$ cat config.mk
export PLATFORM = ihp-sg13g2
export DESIGN_NAME = loader_sequencer
export DESIGN_NICKNAME = d
export VERILOG_FILES = /design/src/rtl/loader_sequencer.sv
export SDC_FILE = /design/constraint.sdc
export NUM_CORES = 1
export LEC_CHECK = 0
export BUFFER_PORTS_ARGS = -buffer_cell sg13g2_buf_2
export CORE_ASPECT_RATIO = 1.4
export CORE_MARGIN = 20
export CORE_UTILIZATION = 59
export CTS_BUF_LIST = sg13g2_buf_8
export DETAILED_ROUTE_END_ITERATION = 8
export GPL_ROUTABILITY_DRIVEN = 0
export PLACE_DENSITY = 0.89
export SLEW_MARGIN = 20
export SYNTH_ARGS = -nofsm -noshare
export SYNTH_HDL_FRONTEND = slang
export SYNTH_SLANG_ARGS = --single-unit
$ cat constraint.sdc
create_clock -name CLK -period 5.6 [get_ports CLK]
set_input_delay 0.56 -clock CLK [delete_from_list [all_inputs] [get_ports CLK]]
set_output_delay 0.56 -clock CLK [all_outputs]
set_load 0.01 [all_outputs]
$ cat src/rtl/loader_sequencer.sv
// Host-side sequencer for the matrix data loader: takes a job descriptor,
// streams clear/dims/data to the loader, drains, then holds the product.
module loader_sequencer #(
  parameter int unsigned CTRL_DELAY = 1,
  parameter int unsigned MULT_LAT   = 2,
  parameter int unsigned MAX_ELEM   = 4
) (
  input  logic        CLK,
  input  logic        RST,
  input  logic        cmd_valid,
  output logic        cmd_ready,
  input  logic [15:0] cmd_dims,
  output logic        cmd_err,
  input  logic        in_valid,
  output logic        in_ready,
  input  logic [7:0]  in_data,
  output logic [7:0]  ld_data,
  output logic [1:0]  ld_ctrl,
  input  logic [63:0] res_mat,
  output logic        res_valid,
  input  logic        res_ready,
  output logic [63:0] res_out,
  output logic        busy
);

  // Drain counter runs 0..DrainLen inclusive, so the capture lands one cycle after
  // the loader's multiply latency has elapsed from the last data code at ld_ctrl.
  localparam int unsigned DrainLen = CTRL_DELAY + MULT_LAT;
  localparam int unsigned DrainW   = $clog2(DrainLen + 1);
  localparam logic [7:0]  MaxElem  = 8'(MAX_ELEM);

  localparam logic [1:0] CodeData  = 2'd0;
  localparam logic [1:0] CodeDim   = 2'd1;
  localparam logic [1:0] CodeClear = 2'd2;
  localparam logic [1:0] CodeIdle  = 2'd3;

  typedef enum logic [2:0] {
    StIdle,
    StClear,
    StDims,
    StData,
    StDrain,
    StResult
  } state_e;

  state_e                     state_q, state_d;
  logic [15:0]                dims_q, dims_d;
  logic [1:0]                 dim_idx_q, dim_idx_d;
  logic [3:0]                 elem_cnt_q, elem_cnt_d;
  logic [3:0]                 total_q, total_d;
  logic [DrainW-1:0]          drain_cnt_q, drain_cnt_d;
  logic [7:0]                 ld_data_q, ld_data_d;
  logic [1:0]                 code_q, code_d;
  logic [CTRL_DELAY-1:0][1:0] ctrl_dly_q, ctrl_dly_d;
  logic                       cmd_err_q, cmd_err_d;
  logic [63:0]                res_out_q, res_out_d;

  logic [3:0] r1, c1, r2, c2;
  logic [7:0] prod_a, prod_b;
  logic       cmd_bad;

  // Decode the offered descriptor and flag any shape the loader cannot take.
  always_comb begin
    r1      = cmd_dims[15:12];
    c1      = cmd_dims[11:8];
    r2      = cmd_dims[7:4];
    c2      = cmd_dims[3:0];
    prod_a  = {4'h0, r1} * {4'h0, c1};
    prod_b  = {4'h0, r2} * {4'h0, c2};
    cmd_bad = (r1 == 4'h0) || (c1 == 4'h0) || (r2 == 4'h0) || (c2 == 4'h0) ||
              (c1 != r2) || (prod_a > MaxElem) || (prod_b > MaxElem);
  end

  // Next-state, raw loader code and handshake outputs.
  always_comb begin
    state_d     = state_q;
    dims_d      = dims_q;
    dim_idx_d   = dim_idx_q;
    elem_cnt_d  = elem_cnt_q;
    total_d     = total_q;
    drain_cnt_d = drain_cnt_q;
    ld_data_d   = ld_data_q;
    code_d      = CodeIdle;
    cmd_err_d   = 1'b0;
    res_out_d   = res_out_q;
    cmd_ready   = 1'b0;
    in_ready    = 1'b0;

    unique case (state_q)
      StIdle: begin
        cmd_ready = 1'b1;
        if (cmd_valid) begin
          if (cmd_bad) begin
            cmd_err_d = 1'b1;
          end else begin
            dims_d  = cmd_dims;
            total_d = prod_a[3:0] + prod_b[3:0];
            state_d = StClear;
          end
        end
      end
      StClear: begin
        code_d    = CodeClear;
        ld_data_d = 8'h00;
        dim_idx_d = 2'd0;
        state_d   = StDims;
      end
      StDims: begin
        code_d = CodeDim;
        unique case (dim_idx_q)
          2'd0: ld_data_d = {4'h0, dims_q[15:12]};
          2'd1: ld_data_d = {4'h0, dims_q[11:8]};
          2'd2: ld_data_d = {4'h0, dims_q[7:4]};
          2'd3: ld_data_d = {4'h0, dims_q[3:0]};
          default: ld_data_d = 8'h00;
        endcase
        dim_idx_d = dim_idx_q + 2'd1;
        if (dim_idx_q == 2'd3) begin
          elem_cnt_d = 4'h0;
          state_d    = StData;
        end
      end
      StData: begin
        in_ready = 1'b1;
        // A stall keeps the idle code so the loader never counts a phantom element.
        if (in_valid) begin
          ld_data_d  = in_data;
          code_d     = CodeData;
          elem_cnt_d = elem_cnt_q + 4'd1;
          if (elem_cnt_q + 4'd1 == total_q) begin
            drain_cnt_d = '0;
            state_d     = StDrain;
          end
        end
      end
      StDrain: begin
        drain_cnt_d = drain_cnt_q + 1'b1;
        if (drain_cnt_q == DrainW'(DrainLen)) begin
          res_out_d = res_mat;
          state_d   = StResult;
        end
      end
      StResult: begin
        if (res_ready) begin
          state_d = StIdle;
        end
      end
      default: state_d = StIdle;
    endcase
  end

  // Control code delay line: aligns each code with the loader's registered byte.
  always_comb begin
    ctrl_dly_d    = ctrl_dly_q;
    ctrl_dly_d[0] = code_q;
    for (int i = 1; i < int'(CTRL_DELAY); i++) begin
      ctrl_dly_d[i] = ctrl_dly_q[i-1];
    end
  end

  // State and output registers; reset parks the loader bus on the idle code.
  always_ff @(posedge CLK or posedge RST) begin
    if (RST) begin
      state_q     <= StIdle;
      dims_q      <= 16'h0000;
      dim_idx_q   <= 2'd0;
      elem_cnt_q  <= 4'h0;
      total_q     <= 4'h0;
      drain_cnt_q <= '0;
      ld_data_q   <= 8'h00;
      code_q      <= CodeIdle;
      ctrl_dly_q  <= '1;
      cmd_err_q   <= 1'b0;
      res_out_q   <= 64'h0;
    end else begin
      state_q     <= state_d;
      dims_q      <= dims_d;
      dim_idx_q   <= dim_idx_d;
      elem_cnt_q  <= elem_cnt_d;
      total_q     <= total_d;
      drain_cnt_q <= drain_cnt_d;
      ld_data_q   <= ld_data_d;
      code_q      <= code_d;
      ctrl_dly_q  <= ctrl_dly_d;
      cmd_err_q   <= cmd_err_d;
      res_out_q   <= res_out_d;
    end
  end

  assign ld_data   = ld_data_q;
  assign ld_ctrl   = ctrl_dly_q[CTRL_DELAY-1];
  assign cmd_err   = cmd_err_q;
  assign res_out   = res_out_q;
  assign res_valid = (state_q == StResult);
  assign busy      = (state_q != StIdle);

endmodule

[Word-level counts from Yosys, hierarchy flattened]
Cells that the tools add are included.
Cells by class
  $add $sub $neg: 4
  multiply operators: 2
  divide/modulo/power cells: 0
  magnitude comparators: 2
  eq/ne operators: 18
  shift-type cells: 0
  muxes and demuxes: 25
  bitwise logic cells: 1
  reduce and logical (&&, ||, !) cells: 23
Operator list (count)
  $pmux 8 s4: 1
  $pmux 8 s3: 1
  $mux 3: 7
  $pmux 3 s6: 1
  $gt 8x3->1 const B: 2
  $logic_not 4->1: 4
  $mul 4x4->8: 2
  $ne 2x2->1 const B: 6
  $reduce_and 3->1: 3
  $mux 4: 2
  $mux 8: 1
  $pmux 2 s2: 2
  $pmux 4 s2: 1
  $reduce_and 7->1: 1
  $eq 2x2->1 const B: 3
  $eq 3x2->1 const B: 2
  $eq 3x3->1 const B: 2
  $logic_or 1x1->1: 6
  $mux 2: 3
  $pmux 2 s3: 1
  $reduce_bool 2->1: 3
  $reduce_bool 3->1: 2
  $mux 1: 5
  $add 2x1->2 const B: 2
  11 further kinds: 12
Storage, ports and cells
  flip-flop bits (word level): 108
  latch bits: 0
  bits in writable memories: 0
  ROM bits: 0
  input port bits: 93
  output and inout port bits: 79
  word-level logic and storage cells: 86
  memories kept: 0

[Longest topological paths before layout]
Gate-level depths: netlist (run 1).
  word-level depth: 10
  depth in mapped cells: 10
  gate-level depth less buffers: 7

[Worst setup path after synthesis (run 1)]
OpenSTA, ideal clock, no wires.
  kind: input-to-reg
  start point: input cmd_dims[5]
  end point: register dims_q[0]
  library setup time: 0.118 ns
  data arrival time: 1.763 ns
  data required time: 5.482 ns
  slack: 3.719 ns
  cell stages on the path: 10
  path buffers: 3
  cell sequence: buf_8 -> and2_1 -> buf_2 -> a221oi_1 -> mux2_1 -> xor2_1 -> nor4_2 -> nand4_1 -> buf_4 -> mux2_1
Between the ends
  cells in the longest elaborated chain, start to end: 8
  elaborated cells between the ends (all ways): 11
  those cells by class: mul (1); order compare (1); eq/ne (1); bitwise (1); reduce/logical (7)
RTL lines
  from (decl): RTL line 12  | input logic [15:0] cmd_dims,
  parallel branches: the longest is 5 deep, another holds $mul 4x4->8
  $logic_or 1x1->1 (*): RTL line 71  | (c1 != r2) || (prod_a > MaxElem) || (prod_b > MaxElem);
  $not 1->1 (no line) (*)
  $reduce_and 3->1 (no line) (*)
  to (signal assigned): RTL line 177  | dims_q <= dims_d;
  to (decl): RTL line 47  | logic [15:0] dims_q, dims_d;
Mark *: on every way between the ends.
A chain may end at the register's enable or synchronous reset.

[Final worst setup path (run 1)]
  start point: register state_q[0]
  end point: register res_out_q[3], in the netlist res_out[3]
Between the ends
  cells in the longest elaborated chain, start to end: 2
RTL lines
  from (decl): RTL line 46  | state_e state_q, state_d;
  from (signal assigned): RTL line 164  | state_q <= StIdle;
  from (signal assigned): RTL line 176  | state_q <= state_d;
  $eq 3x3->1: RTL line 89  | unique case (state_q)
  $reduce_and 2->1 (no line)
  to (signal assigned): RTL line 186  | res_out_q <= res_out_d;
  to (decl): RTL line 56  | logic [63:0] res_out_q, res_out_d;
Every way passes these cells.

==> results of run 1 <==
==> power breakdown <==
group	switching [mW]	internal (mW)
logic	0.201	0.166
registers	0.0388	1.15
clock network	0.175	0.223
total	0.415	1.54
==> sequential cells by signal, indices dropped and copies added (netlist names) <==
register / count
dim_idx_q: 2
ld_data: 8
cmd_err: 1
res_out: 64
code_q: 2
state_q: 3
drain_cnt_q: 2
ld_ctrl: 2
total_q: 4
dims_q: 16
elem_cnt_q: 4
==> worst max-delay path by stage <==
stage | to | slack (ns) | depth (start not counted)
2_1_floorplan | cmd_err | 2.98 | 1
3_3_place_gp | total_q[3] | 3.12 | 11
3_5_place_dp | total_q[1] | 2.97 | 11
4_1_cts | total_q[1] | 3.21 | 11
5_1_grt | total_q[1] | 2.99 | 11
6_report | res_out[3] | 3.17 | 9
==> per-layer routing <==
metal | vias to the layer above | share of wire [%]
Metal4 | 7 | 6.1
Metal5 | - | 0.086
Metal2 | 2329 | 54
Metal1 | 2415 | -
Metal3 | 269 | 40
==> cells in the final DEF (no fill, tap or decap), types with 11 or more instances in the layout <==
| cell type | instances |
|---|---|
| mux2_1 | 84 |
| nand3_1 | 18 |
| buf_2 | 171 |
| dfrbpq_1 | 108 |
| o21ai_1 | 40 |
| xnor2_1 | 16 |
| nand2_1 | 42 |
| nor2_1 | 18 |
| buf_1 | 59 |
| nand3b_1 | 11 |
| buf_8 | 17 |
| nand2b_1 | 11 |
| nor3_1 | 14 |
| inv_1 | 26 |
| and2_1 | 20 |
| a21oi_1 | 26 |
==> critical path, cell delays in order, from the launching register on <==
cell and delay, ns:
dfrbpq_1 0.24, nor2_1 0.21, nand4_1 0.38, buf_1 0.24, buf_1 0.19, buf_1 0.22, buf_1 0.22, buf_1 0.21
buf_1 0.22, mux2_1 0.18
==> layout make-up <==
cell class	instances	area share [%]
Sequential cell	108	43.14
Multi-Input combinational cell	370	36.30
Timing Repair Buffer	230	16.14
Clock buffer	17	3.269
Inverter	22	0.9763
Clock inverter	4	0.1775
==> logic make-up after synthesis <==
| group | after synthesis | share of synthesized area (%) |
|---|---|---|
| compound gates | 92 | 8.918 |
| xor+xnor | 24 | 3.352 |
| buf+inv | 70 | 6.250 |
| flops | 108 | 50.91 |
| mux | 88 | 16.13 |
| simple gates | 166 | 14.44 |
==> run_results.csv, run 1 <==
group,metric,value,unit
status,outcome,"finished, violations left",
status,violations,"max-fanout violations",
min_path,min_path_type,"flop to flop",
timing,drv_fanout,1,
cts,clock_path_buffers,2,
synth,ys_types,31,
power,power.density,159.1,nW/um2
synth,synthesis.area,10390,um2
layout,fin_cells,751,
detailed_routing,drtIter0Drc,386,
cts,postCtsSetupBuffers,0,
layout,fillers,674,
setup_path,ff2ff_setup_slack,3.17,ns
min_path,hold_depth,0,
timing,fin_ws,3.174,ns
detailed_routing,viasPerCell,6.684,
grt,groute.layer.metal4.usage,0.2301,%
cts,ctsResizeCount,0,
grt,grt-ovfl-total,0,
layout,nets,842,
detailed_routing,drt-metal2-wl,13.29,mm
floorplanning,die_x,152.2,um
timing,hold_viol,0,
timing,holdWs,0.1919,ns
grt,grt_pass1_wl,36.44,mm
run,maxCapViolCount,0,
floorplanning,rows,40,
setup_path,cp_data_arrival_time,2.53,ns
synth,synth_common_cells,"dfrbpq_1 (108), mux2_1 (84), nand2_1 (42), o21ai_1 (40), a21oi_1 (26)",
grt,grt.busiest_layer,"Metal2",
timing,fin_crit_sh,43.32,%
cts,cts_hold_buf,0,
place,post_dp_cell_area,11840,um2
cts,cts_max_level,4,
grt,grt_max_degree,17,
detailed_routing,via_count,5020,
timing,tightest_slew,0.4151,ns
layout,final_cell_area,12270,um2
floorplanning,die-area,29980,um2
cts,root_buffer,"buf_8",
cts,cts_sinks,108,
detailed_routing,drt-total-wl,24.56,mm
power,p_leak,391.0,nW
timing,clock.fmax,0.4123,GHz
setup_path,crit_required,5.71,ns
synth,yosys.area.top_type,"dfrbpq_1",
layout,layout-drive-gt1-share,25.17,%
synth,syn_nets,641,
layout,finish.utilization,72.53,%
detailed_routing,wl_per_cell,32.70,um
layout,multi_input_area,4453,um2
grt,gr-usage-metal3,14.83,%
grt,grt.total_usage,11.03,%
setup_path,worstReg2RegStart,"state_q[0]",
place,place_worst_setup_slack,2.968,ns
grt,grtUsagemetal2,31.13,%
synth,netlist_top_cells_area,"dfrbpq_1 (51%), mux2_1 (15%), o21ai_1 (3.5%)",
detailed_routing,wl_metal3,9.745,mm
synth,synth.yosys.seq_area_share,50.91,%
setup_path,r2r-end,"res_out[3]",
floorplanning,die_y,197.0,um
timing,skew,0.002601,ns
cts,cts_tree,"done",
synth,synth_top_area_share,50.91,%
power,irDropWorstVdd,2.306,mV
floorplanning,initial_utilization,61.46,%
place,dp_cells,730,
power,report.power.total,1.951,mW
detailed_routing,dr.pass1.iters,4,
synth,synth_most_common_cell,"dfrbpq_1",
place,place_hpwl,20.01,mm
timing,rsz0062_at_grt,"false",
synth,ys_seq_elements,108,
layout,area_growth,18.02,%
detailed_routing,metal4_length,1.496,mm
cts,cts_made_buffers,17,
setup_path,cp-startpoint,"state_q[0]",
setup_path,rr_worst_depth,9,
grt,grt_pass1_vias,4670,
detailed_routing,route.detailed.drc,0,
floorplanning,coreArea,16910,um2
grt,antenna_found_initial,0,
synth,yosys_warnings,1,
floorplanning,ios,172,
setup_path,critPathMaxFanout,8,
min_path,holdPathEnd,"ld_ctrl[1]",
timing,slew_headroom,83.45,%
setup_path,critPathKind,"flop to flop",
synth,synth_cells,548,
cts,clk_pin_slew_worst_paths,0.03,ns
layout,diodes,0,
setup_path,end_kind,"flop",
layout,seq_area,5291,um2
synth,synth-main-ff-cell,"dfrbpq_1",
detailed_routing,ant_nets,0,
timing,timing.final.crit_period,2.426,ns
synth,syn_area_per_cell,18.97,um2
setup_path,start_kind,"flop",
timing,finalMaxSlewViolations,0,
cts,clock_latency,0.23,ns
floorplanning,tap_cells,0,
timing,final-setup-viol-count,0,
timing,tns,0,ns
place,numPortBuffers,171,
min_path,hp-start,"code_q[1]",
Power figures use the tool's default switching activity.
==> run 2: changes to the inputs <==
- CORE_UTILIZATION: 59 -> 49
- PLACE_DENSITY: 0.89 -> 0.79
- clock period: 5.6 -> 2.2 ns (I/O delays scaled with it)
==> run_results.csv, run 2 (same netlist as run 1, synthesis figures left out) <==
group,metric,value,unit
setup_path,worstReg2RegStart,"state_q[1]",
grt,antenna_found_initial,0,
cts,cts_tree,"done",
detailed_routing,ant_nets,0,
timing,final-setup-viol-count,0,
timing,drv_fanout,1,
layout,largest_reg_flops,64,
cts,cts_max_level,4,
setup_path,critPathKind,"primary input to flop",
detailed_routing,wl_per_cell,29.18,um
timing,holdWs,0.1733,ns
cts,root_buffer,"buf_8",
power,irDropWorstVdd,13.59,mV
setup_path,cp-startpoint,"cmd_dims[10]",
run,maxCapViolCount,0,
timing,finalMaxSlewViolations,0,
grt,grt_pass1_wl,33.04,mm
setup_path,rr_worst_depth,6,
cts,clock_path_buffers,2,
power,power.net_switching,1.015,mW
layout,finish.utilization,60.32,%
layout,diodes,0,
detailed_routing,route.detailed.drc,0,
power,internal-power,3.914,mW
cts,clock_latency,0.23,ns
detailed_routing,via_count,4720,
status,violations,"max-fanout violations",
min_path,hold_depth,3,
place,place_worst_setup_slack,0.1989,ns
floorplanning,coreArea,20440,um2
floorplanning,tap_cells,0,
cts,clk_pin_slew_worst_paths,0.03,ns
floorplanning,ios,172,
layout,nets,849,
place,numPortBuffers,171,
setup_path,cp-endpoint,"dims_q[13]",
cts,cts_sinks,108,
power,p_sw_share,20.58,%
cts,cts_made_buffers,17,
grt,grt_pass1_vias,4686,
detailed_routing,viasPerCell,6.227,
layout,final_cell_mix,"buf_2 (176), dfrbpq_1 (108), mux2_1 (84), buf_1 (61), nand2_1 (42)",
detailed_routing,drt-total-wl,22.12,mm
setup_path,end_kind,"flop",
power,combPwrFrac,18.8,%
timing,fin_ws,0.4025,ns
power,p_clk_share,20.3,%
cts,cts_hold_buf,0,
setup_path,cp_data_arrival_time,1.91,ns
setup_path,crit_required,2.31,ns
place,post_dp_cell_area,11900,um2
cts,ctsResizeCount,0,
setup_path,start_kind,"primary input",
detailed_routing,dr.pass1.iters,4,
grt,grt.total_usage,8.416,%
timing,skew,0.005483,ns
layout,layout-drive-gt1-share,25.73,%
min_path,min_path_type,"primary input to flop",
status,outcome,"finished, violations left",
timing,tns,0,ns
power,power.density,399.9,nW/um2
layout,final_cell_area,12330,um2
layout,mostFrequentLayoutCell,"buf_2",
timing,rsz0062_at_grt,"false",
setup_path,critPathMaxFanout,8,
power,seq_power_share,60.9,%
detailed_routing,drtIter0Drc,306,
layout,area_growth,18.61,%
layout,fillers,1034,
timing,slew_headroom,85.29,%
timing,hold_viol,0,
setup_path,r2r-end,"dims_q[13]",
timing,tightest_slew,0.3688,ns
cts,postCtsSetupBuffers,0,
timing,clock.fmax,0.5563,GHz
floorplanning,die_x,163.1,um
floorplanning,die-area,34630,um2
power,p_leak,592.3,nW
grt,grt_max_degree,17,
grt,grt-ovfl-total,0,
setup_path,ff2ff_setup_slack,0.68,ns
floorplanning,die_y,212.3,um
timing,fin_crit_sh,81.70,%
floorplanning,initial_utilization,50.85,%
timing,timing.final.crit_period,1.797,ns
floorplanning,rows,44,
place,place_hpwl,18.37,mm
-- run 2: changes by cell type in the layout (fill, tap and decap cells not counted) --
| cell | delta |
|---|---|
| inv_1 | -1 |
| inv_2 | +1 |
| buf_2 | +5 |
| buf_1 | +2 |
-- run 2: worst min path at each step --
stage                      startpoint          end  slack (ns)
after detailed placement    code_q[1]   ld_ctrl[1]        0.19
after CTS                  in_data[6]   ld_data[6]        0.16
after global routing      res_mat[10]  res_out[10]        0.15
after global placement      code_q[1]   ld_ctrl[1]        0.18
final                      in_data[5]   ld_data[5]        0.17
after floorplan             code_q[0]   ld_ctrl[0]        0.18
-- run 2: power by group through the flow --
stage	Clock [mW]	Combinational, mW	Sequential, mW
after CTS	1.02	0.926	3.00
after global routing	1.09	1.01	3.02
after global placement	0	0.895	3.02
final	1.00	0.924	3.00
after floorplan	0	0.581	3.03
after detailed placement	0	0.917	3.03
-- run 2: area by class of cell --
type | count | area (um2) | area share (%)
Multi-Input combinational cell | 370 | 4453 | 36.12
Clock buffer | 17 | 401.0 | 3.253
Inverter | 22 | 121.6 | 0.9862
Clock inverter | 4 | 21.77 | 0.1766
Timing Repair Buffer | 237 | 2039 | 16.54
Sequential cell | 108 | 5291 | 42.92
-- run 2: through the flow --
| step | instances | power, mW |
|---|---|---|
| finish | 758 | 4.930 |
| global route | 758 | 5.120 |
| CTS | 758 | 4.951 |
| detailed placement | 737 | 3.942 |
| global placement | 737 | 3.913 |
| floorplan | 548 | 3.609 |
-- run 2: worst max-delay path: stages --
cell and delay, ns:
buf_2 0.09, buf_1 0.13, xor2_1 0.20, a22oi_1 0.12, nand4_1 0.16, a221oi_1 0.12, and4_1 0.21, nand4_1 0.24
buf_1 0.23, mux2_1 0.17
-- run 2: per-layer routing --
layer | GRT usage [%] | vias up | wire (um)
Metal1 | - | 2423 | -
Metal2 | 21.66 | 2168 | 11330
Metal3 | 12.72 | 129 | 9996
Metal4 | 0.2997 | 0 | 793
Metal5 | 0 | - | 0
==> run 3: changes to the inputs <==
- clock period: 2.2 -> 1.65 ns (I/O delays scaled with it)
==> run_results.csv, run 3 (same netlist as run 1, synthesis figures left out) <==
group,metric,value,unit
status,outcome,"finished, violations left",
status,violations,"max-fanout violations",
floorplanning,die_y,212.3,um
setup_path,cp_num_buf_inv,1,
layout,fillers,1007,
setup_path,start_kind,"flop",
timing,finalMaxSlewViolations,0,
cts,cts_max_level,4,
cts,clock_latency,0.23,ns
floorplanning,die_x,163.1,um
floorplanning,coreArea,20440,um2
grt,antenna_found_initial,0,
layout,seq_area,5291,um2
setup_path,worstSetupPathDepth,6,
layout,diodes,0,
setup_path,critical-path-top-delay-family,"simple AND/OR/NAND/NOR gates",
timing,drv_fanout,1,
place,place_worst_setup_slack,-0.01109,ns
detailed_routing,wl_per_cell,28.87,um
timing,final-setup-viol-count,0,
run,maxCapViolCount,0,
min_path,min_path_type,"primary input to flop",
setup_path,path_common_cell,"nor3_1",
floorplanning,initial_utilization,50.85,%
timing,timing.final.crit_period,1.447,ns
min_path,hold_depth,3,
place,place_hpwl,18.80,mm
layout,largest_reg_flops,64,
setup_path,cp-startpoint,"state_q[0]",
detailed_routing,drt-total-wl,22.40,mm
setup_path,crit_required,1.76,ns
place,numPortBuffers,171,
min_path,hp-start,"in_data[4]",
power,p_leak,585.6,nW
grt,grt_pass1_wl,33.38,mm
floorplanning,rows,44,
cts,cts_sinks,108,
setup_path,end_kind,"flop",
layout,mostFrequentLayoutCell,"buf_2",
timing,fin_crit_sh,87.71,%
cts,clock_path_buffers,2,
setup_path,critPathMaxFanout,8,
detailed_routing,viasPerCell,6.168,
layout,area_growth,20.53,%
cts,cts_hold_buf,0,
timing,hold_viol,0,
setup_path,cp_slowest_cell,"nor3_1",
timing,rsz0062_at_grt,"false",
cts,clk_pin_slew_worst_paths,0.03,ns
grt,grt_max_degree,17,
setup_path,rr_worst_depth,6,
cts,cts_tree,"done",
timing,skew,0.003185,ns
setup_path,cp_slowest_stage_delay,0.26,ns
detailed_routing,dr.pass1.iters,4,
setup_path,critPathKind,"flop to flop",
power,irDropWorstVdd,12.34,mV
detailed_routing,route.detailed.drc,0,
floorplanning,ios,172,
detailed_routing,ant_nets,0,
floorplanning,tap_cells,0,
timing,tightest_slew,0.3206,ns
timing,clock.fmax,0.6910,GHz
layout,multi_input_area,4456,um2
detailed_routing,via_count,4786,
layout,nets,867,
power,power.density,527.8,nW/um2
cts,root_buffer,"buf_8",
timing,slew_headroom,87.22,%
grt,grt.total_usage,8.525,%
floorplanning,die-area,34630,um2
layout,layout-drive-gt1-share,26.42,%
grt,grt-ovfl-total,0,
grt,grt_pass1_vias,4726,
setup_path,path_cells,"nor3_1 > nand2_1 > nor3_1 > nand4_1 > buf_1 > mux2_1",
setup_path,cp_data_arrival_time,1.56,ns
layout,final_cell_mix,"buf_2 (181), dfrbpq_1 (108), mux2_1 (84), buf_1 (70), nand2_1 (42)",
timing,holdWs,0.1076,ns
cts,cts_made_buffers,17,
timing,fin_ws,0.2028,ns
detailed_routing,drtIter0Drc,286,
setup_path,worstReg2RegStart,"state_q[0]",
run 3: layer usage:
layer   vias to the layer above  wire length, um  global-route usage, %
Metal4                        0              909                 0.2085
Metal3                      149             9815                  12.36
Metal5                        -                0                      0
Metal1                     2449                -                      -
Metal2                     2188            11680                  22.70
run 3: worst min-delay path, stage by stage:
cell and delay (ns):
buf_2 0.06, nand2_1 0.03, o21ai_1 0.04
run 3: area by class of cell:
type	instances	share of cell area, %
sequential	108	42.24
multi-input combinational	370	35.57
timing repair buffer	255	17.84
clock buffer	17	3.201
inverter	22	0.9705
clock inverter	4	0.1738
run 3: power breakdown:
group / switching, mW / total [mW] / internal [mW]
Combinational: 0.651 / 1.23 / 0.583
Clock: 0.597 / 1.36 / 0.758
Sequential: 0.131 / 4.02 / 3.89
run 3: path summary, 6_finish.rpt:
| check | endpoint | slack (ns) |
|---|---|---|
| setup / recovery | dims_q[0] | 0.20 |
| hold / removal | ld_data[4] | 0.11 |
| setup reg to reg | dims_q[0] | 0.20 |
| hold reg to reg | ld_ctrl[1] | 0.20 |
| max in group asynchronous | elem_cnt_q[2] | 0.96 |
| min in group asynchronous | ld_data[2] | 0.17 |
run 3: what timing repair did:
action | 4_1_cts | 5_1_grt
endpoints found under the hold margin | 0 | 0
gates resized for setup | 0 | 1
setup endpoints to repair | 0 | 1
setup buffers | 0 | 0
run 3: metrics by stage:
step | setup TNS, ns | util [%] | cells | power, mW | instance area [um2]
finish | 0 | 61.29 | 776 | 6.612 | 12530
global route | 0 | 61.29 | 776 | 6.848 | 12530
CTS | 0 | 61.27 | 776 | 6.636 | 12520
detailed placement | -0.02903 | 59.21 | 755 | 5.279 | 12100
global placement | 0 | 59.21 | 755 | 5.232 | 12100
floorplan | 0 | - | 548 | 4.812 | 10390
